--- src/rtl/alu_issue_stage_pkg.sv ---
// Shared definitions for the ALU issue stage: ALU operation codes, RV32 opcode and
// funct constants, and the skid buffer state encoding.
package alu_issue_stage_pkg;

    // The ALU decodes these same values.
    typedef enum logic [3:0] {
        ALU_AND  = 4'd0,
        ALU_XOR  = 4'd1,
        ALU_SLL  = 4'd2,
        ALU_ADD  = 4'd3,
        ALU_SUB  = 4'd4,
        ALU_MUL  = 4'd5,
        ALU_SRAI = 4'd6
    } alu_ctrl_e;

    localparam logic [6:0] OP_R = 7'b0110011;
    localparam logic [6:0] OP_I = 7'b0010011;

    localparam logic [6:0] F7_BASE   = 7'b0000000;
    localparam logic [6:0] F7_ALT    = 7'b0100000;
    localparam logic [6:0] F7_MULDIV = 7'b0000001;

    localparam logic [2:0] F3_ADD = 3'b000;
    localparam logic [2:0] F3_SLL = 3'b001;
    localparam logic [2:0] F3_XOR = 3'b100;
    localparam logic [2:0] F3_SR  = 3'b101;
    localparam logic [2:0] F3_AND = 3'b111;

    typedef enum logic [1:0] {
        SKID_EMPTY = 2'd0,
        SKID_ONE   = 2'd1,
        SKID_FULL  = 2'd2
    } skid_state_e;

endpackage

--- src/rtl/alu_issue_stage_if.sv ---
// Issue-stage bus: upstream instruction/operand handshake and downstream ALU
// control/operand handshake. The stage uses the slave modport.
interface alu_issue_stage_if #(
    parameter int XLEN = 32
);
    logic            flush_i;
    logic            in_valid_i;
    logic            in_ready_o;
    logic [31:0]     instr_i;
    logic [XLEN-1:0] rs1_data_i;
    logic [XLEN-1:0] rs2_data_i;
    logic            out_valid_o;
    logic            out_ready_i;
    logic [3:0]      alu_ctrl_o;
    logic [XLEN-1:0] data1_o;
    logic [XLEN-1:0] data2_o;
    logic [4:0]      rd_addr_o;
    logic            reg_write_o;
    logic            illegal_o;

    modport slave (
        input  flush_i, in_valid_i, instr_i, rs1_data_i, rs2_data_i, out_ready_i,
        output in_ready_o, out_valid_o, alu_ctrl_o, data1_o, data2_o,
               rd_addr_o, reg_write_o, illegal_o
    );

    modport master (
        output flush_i, in_valid_i, instr_i, rs1_data_i, rs2_data_i, out_ready_i,
        input  in_ready_o, out_valid_o, alu_ctrl_o, data1_o, data2_o,
               rd_addr_o, reg_write_o, illegal_o
    );
endinterface

--- src/rtl/alu_issue_skid.sv ---
// Generic 2-entry valid/ready skid buffer over a packed payload. in_ready is a
// flop output; flush empties the buffer and wins over push and pop.
module alu_issue_skid
    import alu_issue_stage_pkg::*;
#(
    parameter int           W       = 8,
    parameter int           DEPTH   = 2,
    parameter logic [W-1:0] RST_VAL = '0
) (
    input  logic         clk_i,
    input  logic         rst_i,
    input  logic         flush,
    input  logic         in_valid,
    output logic         in_ready,
    input  logic [W-1:0] in_data,
    output logic         out_valid,
    input  logic         out_ready,
    output logic [W-1:0] out_data
);

    if (DEPTH != 2) begin : g_bad_depth
        $error("alu_issue_skid: DEPTH must be 2");
    end

    skid_state_e  state_q, state_d;
    logic [W-1:0] head_q, tail_q;
    logic         in_ready_q;
    logic         push, pop;
    logic         load_head, head_from_tail, load_tail;

    assign out_valid = (state_q != SKID_EMPTY);
    assign in_ready  = in_ready_q;
    assign out_data  = head_q;
    assign push      = in_valid & in_ready_q;
    assign pop       = out_valid & out_ready;

    // NOTE: every signal written here gets a default first, so no path leaves one unassigned and no latch is inferred.
    always_comb begin
        state_d        = state_q;
        load_head      = 1'b0;
        head_from_tail = 1'b0;
        load_tail      = 1'b0;
        if (flush) begin
            state_d = SKID_EMPTY;
        end else begin
            case (state_q)
                SKID_EMPTY: begin
                    if (push) begin
                        state_d   = SKID_ONE;
                        load_head = 1'b1;
                    end
                end
                SKID_ONE: begin
                    // Push with pop: the new entry replaces the departing head.
                    case ({push, pop})
                        2'b10: begin
                            state_d   = SKID_FULL;
                            load_tail = 1'b1;
                        end
                        2'b01:   state_d   = SKID_EMPTY;
                        2'b11:   load_head = 1'b1;
                        default: ;
                    endcase
                end
                SKID_FULL: begin
                    if (pop) begin
                        state_d        = SKID_ONE;
                        head_from_tail = 1'b1;
                    end
                end
                default: state_d = SKID_EMPTY;
            endcase
        end
    end

    // NOTE: sequential state uses non-blocking assignments so every flop samples pre-edge values.
    always_ff @(posedge clk_i or negedge rst_i) begin
        if (!rst_i) begin
            state_q    <= SKID_EMPTY;
            in_ready_q <= 1'b1;
        end else begin
            state_q    <= state_d;
            in_ready_q <= (state_d != SKID_FULL);
        end
    end

    // NOTE: the two entries are reset because the head drives the outputs directly and must show defined values out of reset.
    always_ff @(posedge clk_i or negedge rst_i) begin
        if (!rst_i) begin
            head_q <= RST_VAL;
            tail_q <= RST_VAL;
        end else begin
            if (load_head) begin
                head_q <= in_data;
            end else if (head_from_tail) begin
                head_q <= tail_q;
            end
            if (load_tail) begin
                tail_q <= in_data;
            end
        end
    end

endmodule

--- src/rtl/alu_issue_stage.sv ---
// RV32 decode into ALU control, operands and writeback info, registered through a
// 2-entry skid buffer. Define ALU_ISSUE_MUL_EN to decode MUL; otherwise it is illegal.
module alu_issue_stage
    import alu_issue_stage_pkg::*;
#(
    parameter int XLEN       = 32,
    parameter int SKID_DEPTH = 2
) (
    input logic               clk_i,
    input logic               rst_i,
    alu_issue_stage_if.slave  bus
);

    localparam int PW = 4 + 2 * XLEN + 5 + 2;
    localparam logic [PW-1:0] PAYLOAD_RST = {ALU_ADD, {(PW - 4){1'b0}}};

    logic [6:0]      opcode;
    logic [2:0]      funct3;
    logic [6:0]      funct7;
    logic [4:0]      rd;
    logic            legal;
    alu_ctrl_e       dec_ctrl;
    logic [XLEN-1:0] dec_data2;

    logic [3:0]      pl_ctrl;
    logic [XLEN-1:0] pl_data1, pl_data2;
    logic            pl_reg_write, pl_illegal;
    logic [PW-1:0]   in_payload, out_payload;
    logic            unused_rs1_addr;

    assign opcode = bus.instr_i[6:0];
    assign funct3 = bus.instr_i[14:12];
    assign funct7 = bus.instr_i[31:25];
    assign rd     = bus.instr_i[11:7];

    // The register file has already been read; the rs1 address field is not needed here.
    assign unused_rs1_addr = ^bus.instr_i[19:15];

    always_comb begin
        legal     = 1'b0;
        dec_ctrl  = ALU_ADD;
        dec_data2 = bus.rs2_data_i;
        case (opcode)
            OP_R: begin
                case ({funct7, funct3})
                    {F7_BASE, F3_AND}: begin legal = 1'b1; dec_ctrl = ALU_AND; end
                    {F7_BASE, F3_XOR}: begin legal = 1'b1; dec_ctrl = ALU_XOR; end
                    {F7_BASE, F3_SLL}: begin legal = 1'b1; dec_ctrl = ALU_SLL; end
                    {F7_BASE, F3_ADD}: begin legal = 1'b1; dec_ctrl = ALU_ADD; end
                    {F7_ALT,  F3_ADD}: begin legal = 1'b1; dec_ctrl = ALU_SUB; end
`ifdef ALU_ISSUE_MUL_EN
                    {F7_MULDIV, F3_ADD}: begin legal = 1'b1; dec_ctrl = ALU_MUL; end
`endif
                    default: ;
                endcase
            end
            OP_I: begin
                if (funct3 == F3_ADD) begin
                    legal     = 1'b1;
                    dec_ctrl  = ALU_ADD;
                    dec_data2 = {{(XLEN - 12){bus.instr_i[31]}}, bus.instr_i[31:20]};
                end else if (funct3 == F3_SR && funct7 == F7_ALT) begin
                    legal     = 1'b1;
                    dec_ctrl  = ALU_SRAI;
                    dec_data2 = {{(XLEN - 5){1'b0}}, bus.instr_i[24:20]};
                end
            end
            default: ;
        endcase
    end

    // Illegal entries still flow, but carry neutral control and zero operands.
    assign pl_illegal   = ~legal;
    assign pl_ctrl      = legal ? dec_ctrl : ALU_ADD;
    assign pl_data1     = legal ? bus.rs1_data_i : '0;
    assign pl_data2     = legal ? dec_data2 : '0;
    assign pl_reg_write = legal && (rd != 5'd0);

    assign in_payload = {pl_ctrl, pl_data1, pl_data2, rd, pl_reg_write, pl_illegal};

    alu_issue_skid #(
        .W       (PW),
        .DEPTH   (SKID_DEPTH),
        .RST_VAL (PAYLOAD_RST)
    ) u_skid (
        .clk_i     (clk_i),
        .rst_i     (rst_i),
        .flush     (bus.flush_i),
        .in_valid  (bus.in_valid_i),
        .in_ready  (bus.in_ready_o),
        .in_data   (in_payload),
        .out_valid (bus.out_valid_o),
        .out_ready (bus.out_ready_i),
        .out_data  (out_payload)
    );

    assign {bus.alu_ctrl_o, bus.data1_o, bus.data2_o,
            bus.rd_addr_o, bus.reg_write_o, bus.illegal_o} = out_payload;

endmodule

--- src/flat_wrapper.sv ---
// flat-port wrapper written by rule: the top's interface ports become plain ports
module alu_issue_stage_flat import alu_issue_stage_pkg::*;
#(
    parameter int XLEN       = 32,
    parameter int SKID_DEPTH = 2
)
  (clk_i, rst_i, bus_flush_i, bus_in_valid_i, bus_instr_i, bus_rs1_data_i, bus_rs2_data_i, bus_out_ready_i, bus_in_ready_o, bus_out_valid_o, bus_alu_ctrl_o, bus_data1_o, bus_data2_o, bus_rd_addr_o, bus_reg_write_o, bus_illegal_o);
  alu_issue_stage_if #(.XLEN(XLEN)) bus_i ();
  input logic clk_i;
  input logic rst_i;
  input wire logic [$bits(bus_i.flush_i)-1:0] bus_flush_i;
  input wire logic [$bits(bus_i.in_valid_i)-1:0] bus_in_valid_i;
  input wire logic [$bits(bus_i.instr_i)-1:0] bus_instr_i;
  input wire logic [$bits(bus_i.rs1_data_i)-1:0] bus_rs1_data_i;
  input wire logic [$bits(bus_i.rs2_data_i)-1:0] bus_rs2_data_i;
  input wire logic [$bits(bus_i.out_ready_i)-1:0] bus_out_ready_i;
  output wire logic [$bits(bus_i.in_ready_o)-1:0] bus_in_ready_o;
  output wire logic [$bits(bus_i.out_valid_o)-1:0] bus_out_valid_o;
  output wire logic [$bits(bus_i.alu_ctrl_o)-1:0] bus_alu_ctrl_o;
  output wire logic [$bits(bus_i.data1_o)-1:0] bus_data1_o;
  output wire logic [$bits(bus_i.data2_o)-1:0] bus_data2_o;
  output wire logic [$bits(bus_i.rd_addr_o)-1:0] bus_rd_addr_o;
  output wire logic [$bits(bus_i.reg_write_o)-1:0] bus_reg_write_o;
  output wire logic [$bits(bus_i.illegal_o)-1:0] bus_illegal_o;
  assign bus_i.flush_i = bus_flush_i;
  assign bus_i.in_valid_i = bus_in_valid_i;
  assign bus_i.instr_i = bus_instr_i;
  assign bus_i.rs1_data_i = bus_rs1_data_i;
  assign bus_i.rs2_data_i = bus_rs2_data_i;
  assign bus_i.out_ready_i = bus_out_ready_i;
  assign bus_in_ready_o = bus_i.in_ready_o;
  assign bus_out_valid_o = bus_i.out_valid_o;
  assign bus_alu_ctrl_o = bus_i.alu_ctrl_o;
  assign bus_data1_o = bus_i.data1_o;
  assign bus_data2_o = bus_i.data2_o;
  assign bus_rd_addr_o = bus_i.rd_addr_o;
  assign bus_reg_write_o = bus_i.reg_write_o;
  assign bus_illegal_o = bus_i.illegal_o;
  alu_issue_stage #(.XLEN(XLEN), .SKID_DEPTH(SKID_DEPTH)) u_core (.clk_i(clk_i), .rst_i(rst_i), .bus(bus_i));
endmodule
--- config.mk ---
export PLATFORM = ihp-sg13g2
export DESIGN_NAME = alu_issue_stage_flat
export DESIGN_NICKNAME = d
export VERILOG_FILES = /design/src/rtl/alu_issue_stage_pkg.sv /design/src/rtl/alu_issue_stage_if.sv /design/src/rtl/alu_issue_skid.sv /design/src/rtl/alu_issue_stage.sv /design/src/flat_wrapper.sv
export SDC_FILE = /design/constraint.sdc
export NUM_CORES = 1
export LEC_CHECK = 0
export ABC_CLOCK_PERIOD_IN_PS = 1500
export BUFFER_PORTS_ARGS = -buffer_cell sg13g2_buf_2
export CAP_MARGIN = 20
export CORE_UTILIZATION = 40
export CTS_CLUSTER_DIAMETER = 150
export DETAILED_ROUTE_END_ITERATION = 16
export MAX_ROUTING_LAYER = Metal4
export SETUP_SLACK_MARGIN = 0.3
export SLEW_MARGIN = 20
export SYNTH_ARGS = -nofsm -noshare
export SYNTH_HDL_FRONTEND = slang
export SYNTH_HIERARCHICAL = 1
export SYNTH_SLANG_ARGS = --single-unit
--- constraint.sdc ---
create_clock -name clk_i -period 1.5 [get_ports clk_i]
set_clock_uncertainty 0.2 [all_clocks]
set_input_delay 0 -clock clk_i [delete_from_list [all_inputs] [get_ports clk_i]]
set_output_delay 0 -clock clk_i [all_outputs]
set_load 0.02 [all_outputs]
--- ihp-sg13g2_excerpts/config.mk ---
# From ihp-sg13g2/config.mk (excerpt)
# A value set with ?= is a default, which the design's own settings replace.
export DONT_USE_CELLS += \
sg13g2_lgcp_1 \
sg13g2_sighold \
sg13g2_slgcp_1 \
sg13g2_dfrbp_2
export MIN_ROUTING_LAYER    ?= Metal2
export MAX_ROUTING_LAYER    ?= Metal5
--- ihp-sg13g2_excerpts/tech.lef ---
# From ihp-sg13g2/lef/sg13g2_tech.lef (excerpt)
LAYER Metal1
  TYPE ROUTING ;
  DIRECTION HORIZONTAL ;
  PITCH 0.42 ;
  WIDTH 0.16 ;
END Metal1
LAYER Metal2
  TYPE ROUTING ;
  DIRECTION VERTICAL ;
  PITCH 0.48 ;
  WIDTH 0.20 ;
END Metal2
LAYER Metal3
  TYPE ROUTING ;
  DIRECTION HORIZONTAL ;
  PITCH 0.42 ;
  WIDTH 0.20 ;
END Metal3
LAYER Metal4
  TYPE ROUTING ;
  DIRECTION VERTICAL ;
  PITCH 0.48 ;
  WIDTH 0.20 ;
END Metal4
LAYER Metal5
  TYPE ROUTING ;
  DIRECTION HORIZONTAL ;
  PITCH 0.42 ;
  WIDTH 0.20 ;
END Metal5
# From ihp-sg13g2/lef/sg13g2_stdcell.lef (excerpt)
SITE CoreSite
  CLASS CORE ;
  SIZE 0.48 BY 3.78 ;
END CoreSite
--- ihp-sg13g2_excerpts/setRC.tcl ---
# From ihp-sg13g2/setRC.tcl (excerpt)
# kohm/um and pF/um, for estimates until the routed wires are extracted.
set_layer_rc -layer Metal2 -resistance 2.53519E-03 -capacitance 1.69121E-04
set_layer_rc -layer Metal3 -resistance 1.54329E-03 -capacitance 1.82832E-04
set_layer_rc -layer Metal4 -resistance 6.31424E-04 -capacitance 1.66454E-04
set_layer_rc -layer Metal5 -resistance 6.84051E-04 -capacitance 8.57431E-05
set_wire_rc -signal -resistance 2.07259E-03 -capacitance 1.73072E-04
set_wire_rc -clock -resistance 2.48603E-03 -capacitance 1.44812E-04
--- ihp-sg13g2_excerpts/cells.lib ---
/* Excerpt of the cell library that the flow read, with its values unchanged. It holds, for a
   selection of cell families, the type with the most instances after synthesis (run 1). Some cells
   of the worst setup path after synthesis (run 1) are included. Delay tables are given for some
   arcs of that path, cut to the rows and columns near its slews and loads. Further tables are
   examples, with their first few index points only. Other cells, attributes and tables are omitted.
   */
/* ihp-sg13g2/lib/sg13g2_stdcell_typ_1p20V_25C.lib */
library (sg13g2_stdcell_typ_1p20V_25C) {
  delay_model : table_lookup;
  capacitive_load_unit (1,pf);
  leakage_power_unit : "1pW";
  time_unit : "1ns";
  voltage_unit : "1V";
  input_threshold_pct_fall : 50;
  input_threshold_pct_rise : 50;
  nom_temperature : 25;
  nom_voltage : 1.2;
  output_threshold_pct_fall : 50;
  output_threshold_pct_rise : 50;
  slew_lower_threshold_pct_fall : 20;
  slew_lower_threshold_pct_rise : 20;
  slew_upper_threshold_pct_fall : 80;
  slew_upper_threshold_pct_rise : 80;
  operating_conditions (sg13g2_stdcell_typ_1p20V_25C) {
    process : 1;
    temperature : 25;
    voltage : 1.2;
  }
  power_lut_template (POWER_7x7ds1) {
    variable_1 : input_transition_time;
    variable_2 : total_output_net_capacitance;
  }
  lu_table_template (TIMING_DELAY_7x7ds1) {
    variable_1 : input_net_transition;
    variable_2 : total_output_net_capacitance;
  }
  power_lut_template (passive_POWER_7x1ds1) {
    variable_1 : input_transition_time;
  }
  cell (sg13g2_a21oi_2) {
    area : 14.5152;
    pin (Y) {
      direction : "output";
      function : "!((A1*A2)+B1)";
      timing () {
        related_pin : "A1";
        timing_sense : negative_unate;
        timing_type : combinational;
        cell_rise (TIMING_DELAY_7x7ds1) {
          index_1 ("0.0186, 0.0966");
          index_2 ("0.001, 0.0468, 0.078");
          values ( \
            "0.0426892, 0.17852, 0.269002", \
            "0.0672979, 0.210893, 0.301835" \
          );
        }
      }
    }
    pin (A1) {
      direction : "input";
      capacitance : 0.00581304;
    }
    pin (A2) {
      direction : "input";
      capacitance : 0.00608028;
    }
    pin (B1) {
      direction : "input";
      capacitance : 0.00564011;
    }
  }
  cell (sg13g2_and2_1) {
    area : 9.072;
    cell_leakage_power : 137.61;
    pin (X) {
      direction : "output";
      function : "(A*B)";
    }
    pin (A) {
      direction : "input";
      capacitance : 0.00254256;
    }
    pin (B) {
      direction : "input";
      capacitance : 0.00253612;
    }
  }
  cell (sg13g2_buf_8) {
    area : 23.5872;
    pin (X) {
      direction : "output";
      function : "A";
      timing () {
        related_pin : "A";
        timing_sense : positive_unate;
        timing_type : combinational;
        cell_fall (TIMING_DELAY_7x7ds1) {
          index_1 ("0.0186, 0.0966");
          index_2 ("0.001, 0.1872");
          values ( \
            "0.0630408, 0.128584", \
            "0.100198, 0.166951" \
          );
        }
      }
    }
    pin (A) {
      direction : "input";
      capacitance : 0.00856578;
    }
  }
  cell (sg13g2_dfrbpq_1) {
    area : 48.9888;
    cell_leakage_power : 510.516;
    pin (Q) {
      direction : "output";
      function : "IQ";
    }
    pin (CLK) {
      direction : "input";
      capacitance : 0.00276968;
      internal_power () {
        rise_power (passive_POWER_7x1ds1) {
          index_1 ("0.0186, 0.0966");
          values ( \
            "0.0110468, 0.0106605" \
          );
        }
      }
    }
    pin (D) {
      direction : "input";
      capacitance : 0.00141962;
    }
    pin (RESET_B) {
      direction : "input";
      capacitance : 0.00508666;
    }
    ff (IQ,IQN) {
      clear : "RESET_B'";
      clocked_on : "CLK";
      next_state : "D";
    }
  }
  cell (sg13g2_mux2_1) {
    area : 18.144;
    cell_leakage_power : 246.339;
    pin (X) {
      direction : "output";
      function : "(!S*A0)+(S*A1)";
      timing () {
        related_pin : "A1";
        timing_sense : positive_unate;
        timing_type : combinational;
        cell_rise (TIMING_DELAY_7x7ds1) {
          index_1 ("0.0186, 0.0966");
          index_2 ("0.001, 0.0234");
          values ( \
            "0.0739772, 0.147182", \
            "0.10688, 0.181721" \
          );
        }
      }
      internal_power () {
        related_pin : "S";
        rise_power (POWER_7x7ds1) {
          index_1 ("0.0186, 0.0966, 0.174");
          index_2 ("0.001, 0.0234, 0.039");
          values ( \
            "0.00907677, 0.00945737, 0.00948487", \
            "0.00898543, 0.00934673, 0.00940513", \
            "0.00895423, 0.00924473, 0.00930633" \
          );
        }
      }
    }
    pin (A0) {
      direction : "input";
      capacitance : 0.00278055;
    }
    pin (A1) {
      direction : "input";
      capacitance : 0.00288461;
    }
    pin (S) {
      direction : "input";
      capacitance : 0.00505031;
    }
  }
  cell (sg13g2_nor3_2) {
    area : 16.3296;
    pin (Y) {
      direction : "output";
      function : "!(A+B+C)";
      timing () {
        related_pin : "A";
        timing_sense : negative_unate;
        timing_type : combinational;
        cell_rise (TIMING_DELAY_7x7ds1) {
          index_1 ("0.0186, 0.0966");
          index_2 ("0.001, 0.0468");
          values ( \
            "0.0698204, 0.274513", \
            "0.0948904, 0.301871" \
          );
        }
      }
    }
    pin (A) {
      direction : "input";
      capacitance : 0.00575969;
    }
    pin (B) {
      direction : "input";
      capacitance : 0.0057518;
    }
    pin (C) {
      direction : "input";
      capacitance : 0.00557185;
    }
  }
}
# Word level (Yosys, flattened, before mapping)
# Cells that the tools add are included.
# W data, S select, Z words.
[op_classes]
n_eq_ne = 14
muxes = 31
bitwise = 3
reduce_logical = 9
[ops]
columns = ["cell", "count"]
rows = [
  ["$mux W32", 5],
  ["$mux W75", 2],
  ["$eq A10 B3 Y1 const B", 2],
  ["$eq A7 B6 Y1 const B", 2],
  ["$mux W1", 12],
  ["$pmux W3 S4", 1],
  ["$eq A10 B1 Y1 const B", 1],
  ["$eq A10 B9 Y1 const B", 1],
  ["$logic_not A10 Y1", 1],
  ["$mux W4", 2],
  ["$pmux W4 S2", 1],
  ["$eq A7 B5 Y1 const B", 1],
  ["$eq A2 B2 Y1 const B", 3],
  ["$mux W2", 3],
  ["$pmux W2 S3", 1],
  ["$reduce_bool A5 Y1", 1],
  ["$reduce_or A5 Y1", 1],
  ["$eq A2 B1 Y1 const B", 2],
  ["$pmux W1 S2", 2],
  ["$pmux W2 S2", 1],
  ["$reduce_bool A2 Y1", 2],
  ["$eq A3 B3 Y1 const B", 1],
  ["$logic_not A3 Y1", 1],
  ["$mux W3", 1],
  ["other kinds (5)", 7],
]
[word_totals]
reg_bits = 153
inputBits = 101
output_inout_bits = 77
wordCells = 61

# Depth between registers and ports, before layout
# Gate-level depths: netlist (run 1).
[logic_depth]
word_depth = 7
ltp_mapped = 9
depth_no_buf = 8

# Cells and area by module
# Netlist (run 1), hierarchy kept.
[modules_own_cells]
columns = ["mod", "n_inst", "cells_per_inst", "area_per_inst_um2", "seq_area_each_um2"]
rows = [
  ["alu_issue_skid", 1, 431, 12415.9, 7495.3],
  ["alu_issue_stage", 1, 160, 1641.8, 0.0],
]

# Worst setup path before layout (run 1)
# Ideal clock, no wire load.
[synth_path]
kind = "input -> register"
start = "input bus_instr_i[27]"
end = "register u_core.u_skid.head_q[28] (netlist: u_core/u_skid/out_data[28])"
setup_time_ps = 118
t_arrival_ps = 1167
t_required_ps = 1182
slack_ps = 15
path_stages = 9
n_path_buf = 1
cell_sequence = "or4_1 or4_1 a21o_1 a21oi_2 inv_4 buf_8 nor3_2 mux2_1 mux2_1"
[synth_via]
elab_chain_len = 7
elab_cells_between_ends = 17
classes_between = "5 x eq/ne; 9 x mux; 3 x reduce/logical"
[synth_lines]
columns = ["element", "line_no", "rtl"]
rows = [
  ["from (decl)", "flat_wrapper.sv:13", "input wire logic [$bits(bus_i.instr_i)-1:0] bus_instr_i;"],
  ["$eq A7 B6 Y1", "alu_issue_stage.sv:62", "end else if (funct3 == F3_SR && funct7 == F7_ALT) begin"],
  ["$logic_and A1 B1 Y1", "alu_issue_stage.sv:62", ""],
  ["$mux W1 / $mux W32 (equally long branches)", "alu_issue_stage.sv:62", ""],
  ["$mux W1 / $mux W32 (equally long branches)", "alu_issue_stage.sv:58", "if (funct3 == F3_ADD) begin"],
  ["$pmux W1 S2 / $mux W32 (equally long branches)", "alu_issue_stage.sv:43", "case (opcode)"],
  ["$mux W32 (*)", "alu_issue_stage.sv:76", "assign pl_data2 = legal ? dec_data2 : '0;"],
  ["net u_core.pl_data2[21]", "alu_issue_stage.sv:26", "logic [XLEN-1:0] pl_data1, pl_data2;"],
  ["$mux W75 (*)", "alu_issue_skid.sv:93", "if (load_head) begin"],
  ["to (signal assigned)", "alu_issue_skid.sv:94", "head_q <= in_data;"],
  ["to (signal assigned)", "alu_issue_skid.sv:96", "head_q <= tail_q;"],
  ["to (decl)", "alu_issue_skid.sv:26", "logic [W-1:0] head_q, tail_q;"],
]
# Mark *: on every way through the listed nets, which the timed path passes. The rest lies on a longest branch.
# A chain may end at the register's enable or synchronous reset.

# Worst setup path in the final report (run 1)
[layout_path]
start = "register u_core.u_skid.in_ready_q (netlist: u_core/u_skid/in_ready)"
end = "register u_core.u_skid.head_q[57] (netlist: u_core/u_skid/out_data[57])"
[layout_via]
elab_chain_len = 6
elab_cells_between_ends = 8
classes_between = "1 x eq/ne; 5 x mux; 1 x bitwise; 1 x reduce/logical"
[layout_lines]
columns = ["element", "line_no", "rtl"]
rows = [
  ["from (decl)", "alu_issue_skid.sv:27", "logic in_ready_q;"],
  ["from (signal assigned)", "alu_issue_skid.sv:83", "in_ready_q <= (state_d != SKID_FULL);"],
  ["$and A1 B1 Y1 (*)", "alu_issue_skid.sv:34", "assign push = in_valid & in_ready_q;"],
  ["$eq A2 B2 Y1", "alu_issue_skid.sv:55", "case ({push, pop})"],
  ["$mux W1", "alu_issue_skid.sv:55", ""],
  ["$pmux W1 S2 (*)", "alu_issue_skid.sv:46", "case (state_q)"],
  ["$mux W1 (*)", "alu_issue_skid.sv:43", "if (flush) begin"],
  ["$mux W75 / $reduce_bool A2 Y1 (equally long branches)", "n/a", ""],
]
# Every way passes the cells marked *; elsewhere a longest branch is shown, timed or not.

# The excerpt's cells in the synthesized netlist (run 1)
[synth_cells_by_type]
columns = ["cell_type", "count", "total_area_um2"]
rows = [
  ["mux2_1", 224, 4064.3],
  ["dfrbpq_1", 153, 7495.3],
  ["and2_1", 35, 317.5],
  ["nor3_2", 18, 293.9],
  ["buf_8", 13, 306.6],
  ["a21oi_2", 1, 14.5],
  ["types not in the excerpt (30)", 147, 1565.6],
  ["total", 591, 14057.7],
]

# Cell delays on the worst setup path before layout (run 1)
# Ideal clock, no wire load.
[synth_path_start]
kind = "input -> register"
input_arrival_ns = 0.0000
[synth_arcs]
columns = ["cell_type", "arc", "edge_in_out", "in_slew_ns", "load_pF", "cell_delay_ns", "t_out_ns"]
rows = [
  ["or4_1", "A -> X", "fall -> fall", 0.0000, 0.0046, 0.1942, 0.1942],
  ["or4_1", "C -> X", "fall -> fall", 0.0473, 0.0086, 0.2053, 0.3996],
  ["a21o_1", "A2 -> X", "fall -> fall", 0.0601, 0.0059, 0.1313, 0.5308],
  ["a21oi_2", "A1 -> Y", "fall -> rise", 0.0361, 0.0427, 0.1736, 0.7044],
  ["inv_4", "A -> Y", "rise -> fall", 0.2013, 0.0260, 0.0738, 0.7782],
  ["buf_8", "A -> X", "fall -> fall", 0.0544, 0.0582, 0.1004, 0.8786],
  ["nor3_2", "A -> Y", "fall -> rise", 0.0381, 0.0056, 0.0969, 0.9755],
  ["mux2_1", "A0 -> X", "rise -> rise", 0.0791, 0.0029, 0.1109, 1.0864],
  ["mux2_1", "A1 -> X", "rise -> rise", 0.0322, 0.0014, 0.0811, 1.1675],
]
[synth_capture]
t_arrival_ns = 1.1675
t_required_ns = 1.1822
slack_ns = 0.0148

==> flow_metrics.env, run 1 <==
export IMPL_status="finished, violations left"
export IMPL_failed_checks="negative hold slack, max-fanout violations"
export IMPL_synth_most_common_cell="mux2_1"
export IMPL_comb_power_share_pct=9.2
export IMPL_netlist_area_mm2=0.0141
export IMPL_clk_latency_ns=0.37
export IMPL_rsz0062_at_grt="yes"
export IMPL_grt_antenna_before_repair=0
export IMPL_vias_per_cell=5.60
export IMPL_yosys_register_bits=153
export IMPL_cts_buffers=49
export IMPL_ys_seq_area_share_pct=53.3
export IMPL_netlist_top_cells_count="224 x mux2_1, 153 x dfrbpq_1, 35 x and2_1"
export IMPL_ff_latch_area_mm2=0.00750
export IMPL_area_growth_pct=50.7
export IMPL_fin_ws_ns=0.148
export IMPL_synthXorXnorAreaFrac_pct=0.103
export IMPL_drt_total_wl_um=30500
export IMPL_num_vias=5989
export IMPL_slew_viol_final=0
export IMPL_start_util_pct=40.5
export IMPL_dr_pass1_iters=4
export IMPL_coreArea_mm2=0.0347
export IMPL_h_tree_depth=5
export IMPL_yosys_area_share_simple_pct=9.23
export IMPL_slew_headroom_pct=90.5
export IMPL_ys_flop_type="dfrbpq_1"
export IMPL_grt_pass1_vias=6670
export IMPL_yosysWarnings=5
export IMPL_grt_ovfl_total=0
export IMPL_die_area_mm2=0.0495
export IMPL_multi_input_area_mm2=0.00567
export IMPL_leakagePower_nw=1070
export IMPL_clkPwrFrac_pct=40.3
export IMPL_grt_max_degree=17
export IMPL_dp_final_hpwl_um=22300
export IMPL_end_kind="register"
export IMPL_fin_crit_ns=1.35
export IMPL_die_h_um=222
export IMPL_fin_util_pct=61.1
export IMPL_num_antenna_cells=0
export IMPL_timing_hold_ws_ns=-0.138
export IMPL_seqPwrFrac_pct=50.5
export IMPL_setup_viol=0
export IMPL_p_int_w=0.00956
export IMPL_cts_tree="built"
export IMPL_drc=0
export IMPL_cts_path_max_buffers=3
export IMPL_cts_root_buf="buf_8"
export IMPL_arrival_ns=1.40
export IMPL_fp_dieW_um=222
export IMPL_synth_top_area_cell="dfrbpq_1"
export IMPL_fmax_mhz=740
export IMPL_gr_usage_all_layers_pct=11.3
export IMPL_gp_congestion=0.739
export IMPL_antenna_left=0
export IMPL_synthMuxAreaShare_pct=28.9
export IMPL_wire_per_inst_um=28.5
export IMPL_cts_sinks=153
export IMPL_drive_gt1_share_pct=31.2
export IMPL_synth_compound_area_share_pct=1.96
export IMPL_postSynthCellCount=591
export IMPL_power_density_mw_per_mm2=538
export IMPL_drv_cap=0
export IMPL_dpl_worst_slack_ns=-0.160
export IMPL_fill_cells=1625
export IMPL_synth_area_per_cell_um2=23.8
export IMPL_synthTopCellsByArea="dfrbpq_1 53%, mux2_1 29%, and2_1 2.3%, buf_8 2.2%, nor3_2 2.1%"
export IMPL_timing_final_crit_share_pct=90.1
export IMPL_switching_share_pct=16.1
export IMPL_synth_top_cell_area_share_pct=53.3
export IMPL_final_hold_viol_count=4
export IMPL_clkTransAtPathRegs_ns=0.02
export IMPL_grt_pass1_wl_um=47000
export IMPL_start_kind="register"
export IMPL_drtIter0Drc=207
export IMPL_path_max_fanout=8
export IMPL_p_sw_w=0.00184
export IMPL_fp_row_count=49
export IMPL_num_nets_final=1165
export IMPL_synth_comb_area_leader="multiplexers"
export IMPL_tightest_slew_ns=0.237
export IMPL_critPathKind="reg -> reg"
export IMPL_hold_class="in -> reg"
export IMPL_fanout_violations=1
export IMPL_portBuffers=172
export IMPL_worstPathRequired_ns=1.55
export IMPL_ir_drop_uv=5480
export IMPL_tapCellCount=0
export IMPL_io_pins=178
export IMPL_synthDistinctLibCells=36
-- flip-flops by register name, summed over array words and instances, names as in the netlist --
register	cells
u_core/u_skid/out_data	75
u_core/u_skid/tail_q	75
u_core/u_skid/in_ready	1
u_core/u_skid/state_q	2
-- area by class of cell --
class	instances	share of cell area [%]
Inverter	20	0.540
Tie cell	2	0.0685
Timing Repair Buffer	459	29.9
Clock buffer	49	7.10
Clock inverter	7	0.180
Sequential cell	153	35.4
Multi-Input combinational cell	379	26.8
-- power groups by stage --
stage | logic (W) | clock network (W) | registers [W]
finish | 0.00105 | 0.00459 | 0.00575
global route | 0.00112 | 0.00485 | 0.00576
floorplan | 0.000410 | 0 | 0.00583
CTS | 0.000990 | 0.00466 | 0.00575
global placement | 0.000691 | 0 | 0.00579
detailed placement | 0.000707 | 0 | 0.00580
-- per-stage QoR --
step | power (W) | instance area [µm²] | std cells | TNS [ns]
after floorplan | 0.00624 | 14100 | 592 | 0
after global placement | 0.00648 | 16400 | 893 | -5.71
after detailed placement | 0.00651 | 16400 | 893 | -9.21
after CTS | 0.0114 | 20700 | 1054 | 0
after global routing | 0.0117 | 21200 | 1069 | 0
final | 0.0114 | 21200 | 1069 | 0
-- logic make-up after synthesis --
| kind of cell | Yosys count |
|---|---|
| flip-flops | 153 |
| multiplexers | 224 |
| other | 1 |
| AO/OA/AOI/OAI | 27 |
| buffers and inverters | 58 |
| AND/OR/NAND/NOR | 127 |
| XOR/XNOR | 1 |
-- path summary, 6_finish.rpt --
check,to,slack (ns),startpoint,depth (start not counted)
worst max-delay path,u_core/u_skid/out_data[57],0.15,u_core/u_skid/in_ready,7
worst min-delay path,u_core/u_skid/tail_q[17],-0.14,bus_instr_i[30],5
worst max register to register,u_core/u_skid/out_data[57],0.15,u_core/u_skid/in_ready,7
worst min register to register,u_core/u_skid/tail_q[71],0.09,u_core/u_skid/tail_q[71],2
max in group asynchronous,u_core/u_skid/tail_q[47],0.55,rst_i,5
min in group asynchronous,u_core/u_skid/tail_q[37],0.15,rst_i,3
-- what timing repair did --
item / CTS / global route
endpoints found under the hold margin: 192 / 83
endpoints found under the setup margin: 150 / 151
gates resized for setup: 127 / 28
pin swaps: 5 / 5
hold buffers: 88 / 3
setup buffers: 17 / 12
cloned: 0 / 0
-- layout by cell type (no fill, tap or decap), types with 2 or more instances in the layout --
| cell | Yosys | final |
|---|---|---|
| nor4_1 | 2 | 2 |
| a21oi_1 | 5 | 3 |
| a21oi_2 | 1 | 3 |
| or3_1 | 3 | 3 |
| and2_1 | 35 | 35 |
| inv_1 | 19 | 26 |
| nor2b_1 | 3 | 3 |
| buf_8 | 13 | 67 |
| mux2_1 | 224 | 224 |
| nand2_1 | 11 | 10 |
| buf_16 | 6 | 49 |
| nor2_1 | 25 | 25 |
| nor3_2 | 18 | 18 |
| or4_1 | 3 | 3 |
| tielo | 1 | 2 |
| a22oi_1 | 7 | 7 |
| or2_1 | 4 | 4 |
| buf_2 | 8 | 182 |
| dlygate4sd3_1 | 0 | 91 |
| nand3b_1 | 5 | 5 |
| a21o_1 | 2 | 2 |
| nand2b_1 | 5 | 5 |
| buf_1 | 3 | 113 |
| buf_4 | 8 | 6 |
| dfrbpq_2 | 0 | 2 |
| o21ai_1 | 11 | 11 |
| nor3_1 | 6 | 6 |
| dfrbpq_1 | 153 | 151 |
-- critical path, stage by stage (launching register included) --
cell and delay [ns]:
dfrbpq_1 0.17, nand2b_2 0.13, or3_1 0.16, a21oi_2 0.14
buf_2 0.12, buf_8 0.08, buf_16 0.07, mux2_1 0.15
-- per-layer routing --
| layer | share of wire (%) | wire [µm] | vias to the layer above | GRT usage, % |
|---|---|---|---|---|
| Metal5 | 0 | 0 | - | - |
| Metal4 | 1.5 | 452 | 0 | 0.0975 |
| Metal3 | 44 | 13400 | 70 | 13.3 |
| Metal2 | 55 | 16600 | 2761 | 20.0 |
| Metal1 | - | - | 3158 | - |
Power figures use the tool's default switching activity.
==> run 2: changes to the inputs <==
--- a/config.mk
+++ b/config.mk
@@ -12,6 +12,7 @@
 export CTS_CLUSTER_DIAMETER = 150
 export DETAILED_ROUTE_END_ITERATION = 16
 export MAX_ROUTING_LAYER = Metal4
+export PLACE_DENSITY_LB_ADDON = 0.08
 export SETUP_SLACK_MARGIN = 0.3
 export SLEW_MARGIN = 20
 export SYNTH_ARGS = -nofsm -noshare
==> flow_metrics.env, run 2 (synthesis gave the netlist of run 1 again) <==
export IMPL_totalPowerFinal_w=0.0113
export IMPL_hold_path_depth=6
export IMPL_ff_latch_area_mm2=0.00750
export IMPL_coreArea_mm2=0.0347
export IMPL_routed_wl_metal3_um=14200
export IMPL_fp_row_count=49
export IMPL_place_area_mm2=0.0164
export IMPL_num_nets_final=1165
export IMPL_num_antenna_cells=0
export IMPL_cts_tree="built"
export IMPL_timing_hold_ws_ns=-0.155
export IMPL_grt_ovfl_total=0
export IMPL_drv_cap=0
export IMPL_die_area_mm2=0.0495
export IMPL_r2r_end="u_core/u_skid/out_data[28]"
export IMPL_fmax_mhz=730
export IMPL_worstPathRequired_ns=1.54
export IMPL_critPathTopFamily="simple AND/OR/NAND/NOR gates"
export IMPL_drive_gt1_share_pct=31.5
export IMPL_fill_cells=1665
export IMPL_vias_per_cell=5.62
export IMPL_gp_congestion=0.703
export IMPL_slew_viol_final=0
export IMPL_start_kind="register"
export IMPL_gr_usage_all_layers_pct=11.2
export IMPL_fanout_violations=1
export IMPL_die_h_um=222
export IMPL_rsz0062_at_grt="yes"
export IMPL_wl_metal4_um=547
export IMPL_fin_crit_ns=1.37
export IMPL_io_pins=178
export IMPL_cts_path_max_buffers=3
export IMPL_wire_per_inst_um=28.3
export IMPL_failed_checks="negative hold slack, max-fanout violations"
export IMPL_finalInstanceArea_mm2=0.0210
export IMPL_clkTransAtPathRegs_ns=0.03
export IMPL_wl_metal2_um=15500
export IMPL_grt_pass1_vias=6822
export IMPL_final_hold_viol_count=6
export IMPL_num_vias=6008
export IMPL_status="finished, violations left"
export IMPL_reg2reg_slack_ns=0.13
export IMPL_dp_final_hpwl_um=22100
export IMPL_cp_buffers_inverters=3
export IMPL_slew_headroom_pct=90.2
export IMPL_hold_class="in -> reg"
export IMPL_ir_drop_uv=7970
export IMPL_portBuffers=172
export IMPL_power_density_mw_per_mm2=540
export IMPL_antenna_left=0
export IMPL_fp_dieW_um=222
export IMPL_tapCellCount=0
export IMPL_drt_total_wl_um=30200
export IMPL_critPathMaxStageDelay_ns=0.21
export IMPL_hp_start="bus_in_valid_i"
export IMPL_timing_final_crit_share_pct=91.3
export IMPL_multi_input_area_mm2=0.00570
export IMPL_drtIter0Drc=228
export IMPL_dr_pass1_iters=4
export IMPL_path_max_fanout=8
export IMPL_final_cell_mix="224 x mux2_1, 184 x buf_2, 151 x dfrbpq_1, 117 x buf_1, 89 x dlygate4sd3_1"
export IMPL_h_tree_depth=5
export IMPL_slowest_stage="or4_1"
export IMPL_highest_layer="Metal4"
export IMPL_cts_root_buf="buf_8"
export IMPL_grt_pass1_wl_um=46100
export IMPL_cts_sinks=153
export IMPL_arrival_ns=1.41
export IMPL_holdPathEnd="u_core/u_skid/state_q[0]"
export IMPL_clk_latency_ns=0.37
export IMPL_cts_buffers=49
export IMPL_setup_viol=0
export IMPL_leakagePower_nw=1070
export IMPL_end_kind="register"
export IMPL_start_util_pct=40.5
export IMPL_layout_commonest_cell="mux2_1"
export IMPL_r2r_cells=7
export IMPL_area_growth_pct=49.2
export IMPL_drc=0
export IMPL_critPathKind="reg -> reg"
export IMPL_rr_startpoint="u_core/u_skid/in_ready"
export IMPL_tightest_slew_ns=0.245
export IMPL_grt_antenna_before_repair=0
export IMPL_grt_max_degree=17
export IMPL_path_cells="nand2b_2 > or4_1 > buf_2 > buf_16 > buf_16 > mux2_1 > mux2_1"
-- run 2: changes by cell type in the layout (fill, tap and decap cells not counted), sizes merged --
cell,delta
buf,+1
dlygate4sd2,+1
dlygate4sd3,-2
-- run 2: how the worst max path moves through the flow --
stage,from,end,cells past startpoint
after floorplan,bus_instr_i[27],u_core/u_skid/out_data[28],9
after global placement,bus_instr_i[27],u_core/u_skid/out_data[17],10
after detailed placement,bus_instr_i[27],u_core/u_skid/out_data[17],10
after CTS,u_core/u_skid/in_ready,u_core/u_skid/out_data[28],7
after global routing,u_core/u_skid/in_ready,u_core/u_skid/out_data[28],7
final,u_core/u_skid/in_ready,u_core/u_skid/out_data[28],7
-- run 2: repair_timing --
action,4_1_cts,5_1_grt
endpoints found under the hold margin,194,9
setup endpoints to repair,148,152
resized for setup,72,70
pin swaps,2,12
cloned,0,0
hold buffers,87,3
setup buffers,14,12
-- run 2: area by class of cell --
cell class                 instances  share of cell area, %
clock buffer                      49                   7.17
clock inverter                     7                  0.182
inverter                          20                  0.545
multi-input combinational        379                   27.2
sequential                       153                   35.7
tie                                2                 0.0692
timing repair buffer             459                   29.1
-- run 2: routing by layer --
metal | GRT usage, % | vias up
Metal3 | 14.1 | 74
Metal5 | - | -
Metal2 | 18.5 | 2775
Metal4 | 0.106 | 0
Metal1 | - | 3159
-- run 2: power by group --
group | switching, W | internal (W) | total [W]
Clock | 0.00140 | 0.00317 | 0.00458
Sequential | 0.0000461 | 0.00571 | 0.00575
Combinational | 0.000358 | 0.000640 | 0.000998
Total | 0.00181 | 0.00952 | 0.0113
-- run 2: worst reg2reg max path: stages, from the launching register on --
cell      delay, ns
dfrbpq_1       0.17
nand2b_2       0.13
or4_1          0.21
buf_2          0.10
buf_16         0.09
buf_16         0.08
mux2_1         0.13
mux2_1         0.13
-- run 2: metrics by stage --
| stage | hold WS (ns) | TNS, ns | setup WS [ns] | instances | utilization [%] |
|---|---|---|---|---|---|
| after detailed placement | -0.0302 | -9.65 | -0.167 | 897 | 47.4 |
| after global placement | -0.0393 | -6.95 | -0.146 | 897 | 47.4 |
| after global routing | -0.142 | 0 | 0.0731 | 1069 | 60.5 |
| after floorplan | -0.147 | 0 | 0.0151 | 592 | - |
| final | -0.155 | 0 | 0.131 | 1069 | 60.5 |
| after CTS | -0.216 | 0 | 0.158 | 1054 | 58.1 |
==> run 3: changes to the inputs <==
--- a/config.mk
+++ b/config.mk
@@ -5,7 +5,7 @@
 export SDC_FILE = /design/constraint.sdc
 export NUM_CORES = 1
 export LEC_CHECK = 0
-export ABC_CLOCK_PERIOD_IN_PS = 1500
+export ABC_CLOCK_PERIOD_IN_PS = 1150
 export BUFFER_PORTS_ARGS = -buffer_cell sg13g2_buf_2
 export CAP_MARGIN = 20
 export CORE_UTILIZATION = 40
==> constraint.sdc (replaced) <==
create_clock -name clk_i -period 1.15 [get_ports clk_i]
set_clock_uncertainty 0.2 [all_clocks]
set_input_delay 0 -clock clk_i [delete_from_list [all_inputs] [get_ports clk_i]]
set_output_delay 0 -clock clk_i [all_outputs]
set_load 0.02 [all_outputs]
==> flow_metrics.env, run 3 (synthesis gave the netlist of run 1 again) <==
export IMPL_routed_wl_metal3_um=14500
export IMPL_fin_crit_ns=1.36
export IMPL_rsz0062_at_grt="yes"
export IMPL_leakagePower_nw=1030
export IMPL_status="finished, violations left"
export IMPL_wl_metal4_um=358
export IMPL_grt_pass1_vias=7175
export IMPL_critPathKind="reg -> reg"
export IMPL_num_nets_final=1234
export IMPL_cts_buffers=49
export IMPL_dp_final_hpwl_um=23000
export IMPL_ir_drop_uv=15000
export IMPL_finalInstanceArea_mm2=0.0223
export IMPL_num_antenna_cells=0
export IMPL_die_area_mm2=0.0495
export IMPL_die_h_um=222
export IMPL_gp_congestion=0.709
export IMPL_clk_latency_ns=0.37
export IMPL_place_inst=934
export IMPL_antenna_left=0
export IMPL_timing_final_crit_share_pct=118
export IMPL_num_vias=6337
export IMPL_p_sw_w=0.00247
export IMPL_seqPwrFrac_pct=50.1
export IMPL_grt_antenna_before_repair=0
export IMPL_final_hold_viol_count=34
export IMPL_area_growth_pct=58.6
export IMPL_layout_commonest_cell="mux2_1"
export IMPL_arrival_ns=1.40
export IMPL_grt_ovfl_total=0
export IMPL_grt_pass1_wl_um=49900
export IMPL_tightest_slew_ns=0.285
export IMPL_power_density_mw_per_mm2=676
export IMPL_io_pins=178
export IMPL_tapCellCount=0
export IMPL_start_kind="register"
export IMPL_switching_share_pct=16.4
export IMPL_drv_cap=0
export IMPL_cts_root_buf="buf_8"
export IMPL_setup_viol=153
export IMPL_coreArea_mm2=0.0347
export IMPL_end_kind="register"
export IMPL_slew_headroom_pct=88.6
export IMPL_drive_gt1_share_pct=37.1
export IMPL_layout_cells_non_filler=1139
export IMPL_wire_per_inst_um=28.2
export IMPL_h_tree_depth=5
export IMPL_comb_power_share_pct=9.8
export IMPL_slew_viol_final=0
export IMPL_cts_sinks=153
export IMPL_clkPwrFrac_pct=40.1
export IMPL_cts_tree="built"
export IMPL_wl_metal2_um=17300
export IMPL_fill_cells=1588
export IMPL_drc=0
export IMPL_hold_class="in -> reg"
export IMPL_place_area_mm2=0.0174
export IMPL_fmax_mhz=738
export IMPL_cts_path_max_buffers=3
export IMPL_clkTransAtPathRegs_ns=0.02
export IMPL_failed_checks="negative hold slack, max-fanout violations, negative setup slack"
export IMPL_timing_hold_ws_ns=-0.159
export IMPL_final_cell_mix="224 x mux2_1, 182 x buf_1, 152 x buf_8, 115 x buf_2, 83 x dlygate4sd3_1"
export IMPL_drtIter0Drc=247
export IMPL_start_util_pct=40.5
export IMPL_fin_ws_ns=-0.206
export IMPL_vias_per_cell=5.56
export IMPL_fp_dieW_um=222
export IMPL_dpl_worst_slack_ns=-0.508
export IMPL_fp_row_count=49
export IMPL_fanout_violations=1
export IMPL_worstPathRequired_ns=1.20
export IMPL_gr_usage_all_layers_pct=12.1
export IMPL_path_max_fanout=7
export IMPL_drt_total_wl_um=32200
export IMPL_grt_max_degree=17
export IMPL_p_int_w=0.0126
export IMPL_portBuffers=172
export IMPL_dr_pass1_iters=4
==> run 3: layer usage <==
| layer | vias to the layer above | track usage [%] | share of wire (%) |
|---|---|---|---|
| Metal1 | 3301 | - | - |
| Metal2 | 2958 | 21.2 | 54 |
| Metal3 | 78 | 14.4 | 45 |
| Metal4 | 0 | 0.124 | 1.1 |
| Metal5 | - | - | 0 |
==> run 3: through the flow <==
stage	hold slack [ns]	total power (W)	util, %	setup TNS [ns]
final	-0.159	0.0151	64.3	-19.19
after global routing	-0.157	0.0155	64.3	-33.28
after CTS	-0.181	0.0151	63.7	-20.23
after detailed placement	0.0269	0.00865	50.1	-55.57
after global placement	0.0300	0.00863	50.1	-51.75
after floorplan	-0.147	0.00816	-	-29.24
==> run 3: path summary, 6_finish.rpt <==
path / endpoint / startpoint / cells after the start / slack (ns)
min reg2reg: u_core/u_skid/tail_q[71] / u_core/u_skid/tail_q[71] / 2 / 0.09
min: u_core/u_skid/state_q[1] / bus_flush_i / 6 / -0.16
min in group asynchronous: u_core/u_skid/tail_q[25] / rst_i / 2 / 0.21
max reg2reg: u_core/u_skid/out_data[70] / u_core/u_skid/in_ready / 6 / -0.21
max in group asynchronous: u_core/u_skid/out_data[42] / rst_i / 4 / 0.14
max: u_core/u_skid/out_data[70] / u_core/u_skid/in_ready / 6 / -0.21
==> run 3: final cells by class <==
cell class / instances / area, µm² / share of cell area, %
Clock buffer: 50 / 1510 / 6.78
Clock inverter: 7 / 38.1 / 0.171
Inverter: 20 / 120 / 0.537
Multi-Input combinational cell: 379 / 5690 / 25.5
Sequential cell: 153 / 7630 / 34.2
Tie cell: 2 / 14.5 / 0.0651
Timing Repair Buffer: 528 / 7290 / 32.7
==> run 3: worst max-delay path: stages, from the launching register on <==
cell and delay [ns]:
dfrbpq_1 0.17, nand2b_2 0.11, or4_1 0.25, buf_8 0.13, buf_4 0.11, mux2_1 0.13, mux2_1 0.12
==> run 3: power groups by stage <==
| stage | logic, W | registers, W | clock network, W |
|---|---|---|---|
| after floorplan | 0.000547 | 0.00761 | 0 |
| after global placement | 0.00107 | 0.00756 | 0 |
| after detailed placement | 0.00109 | 0.00756 | 0 |
| after CTS | 0.00147 | 0.00755 | 0.00609 |
| after global routing | 0.00158 | 0.00756 | 0.00634 |
| final | 0.00148 | 0.00755 | 0.00604 |
==> run 3: timing repair <==
action,4_1_cts,5_1_grt
endpoints found under the hold margin,205,72
pin swaps,5,0
hold buffers,82,2
endpoints found under the setup margin,230,364
gates resized for setup,184,6
setup buffers,50,15
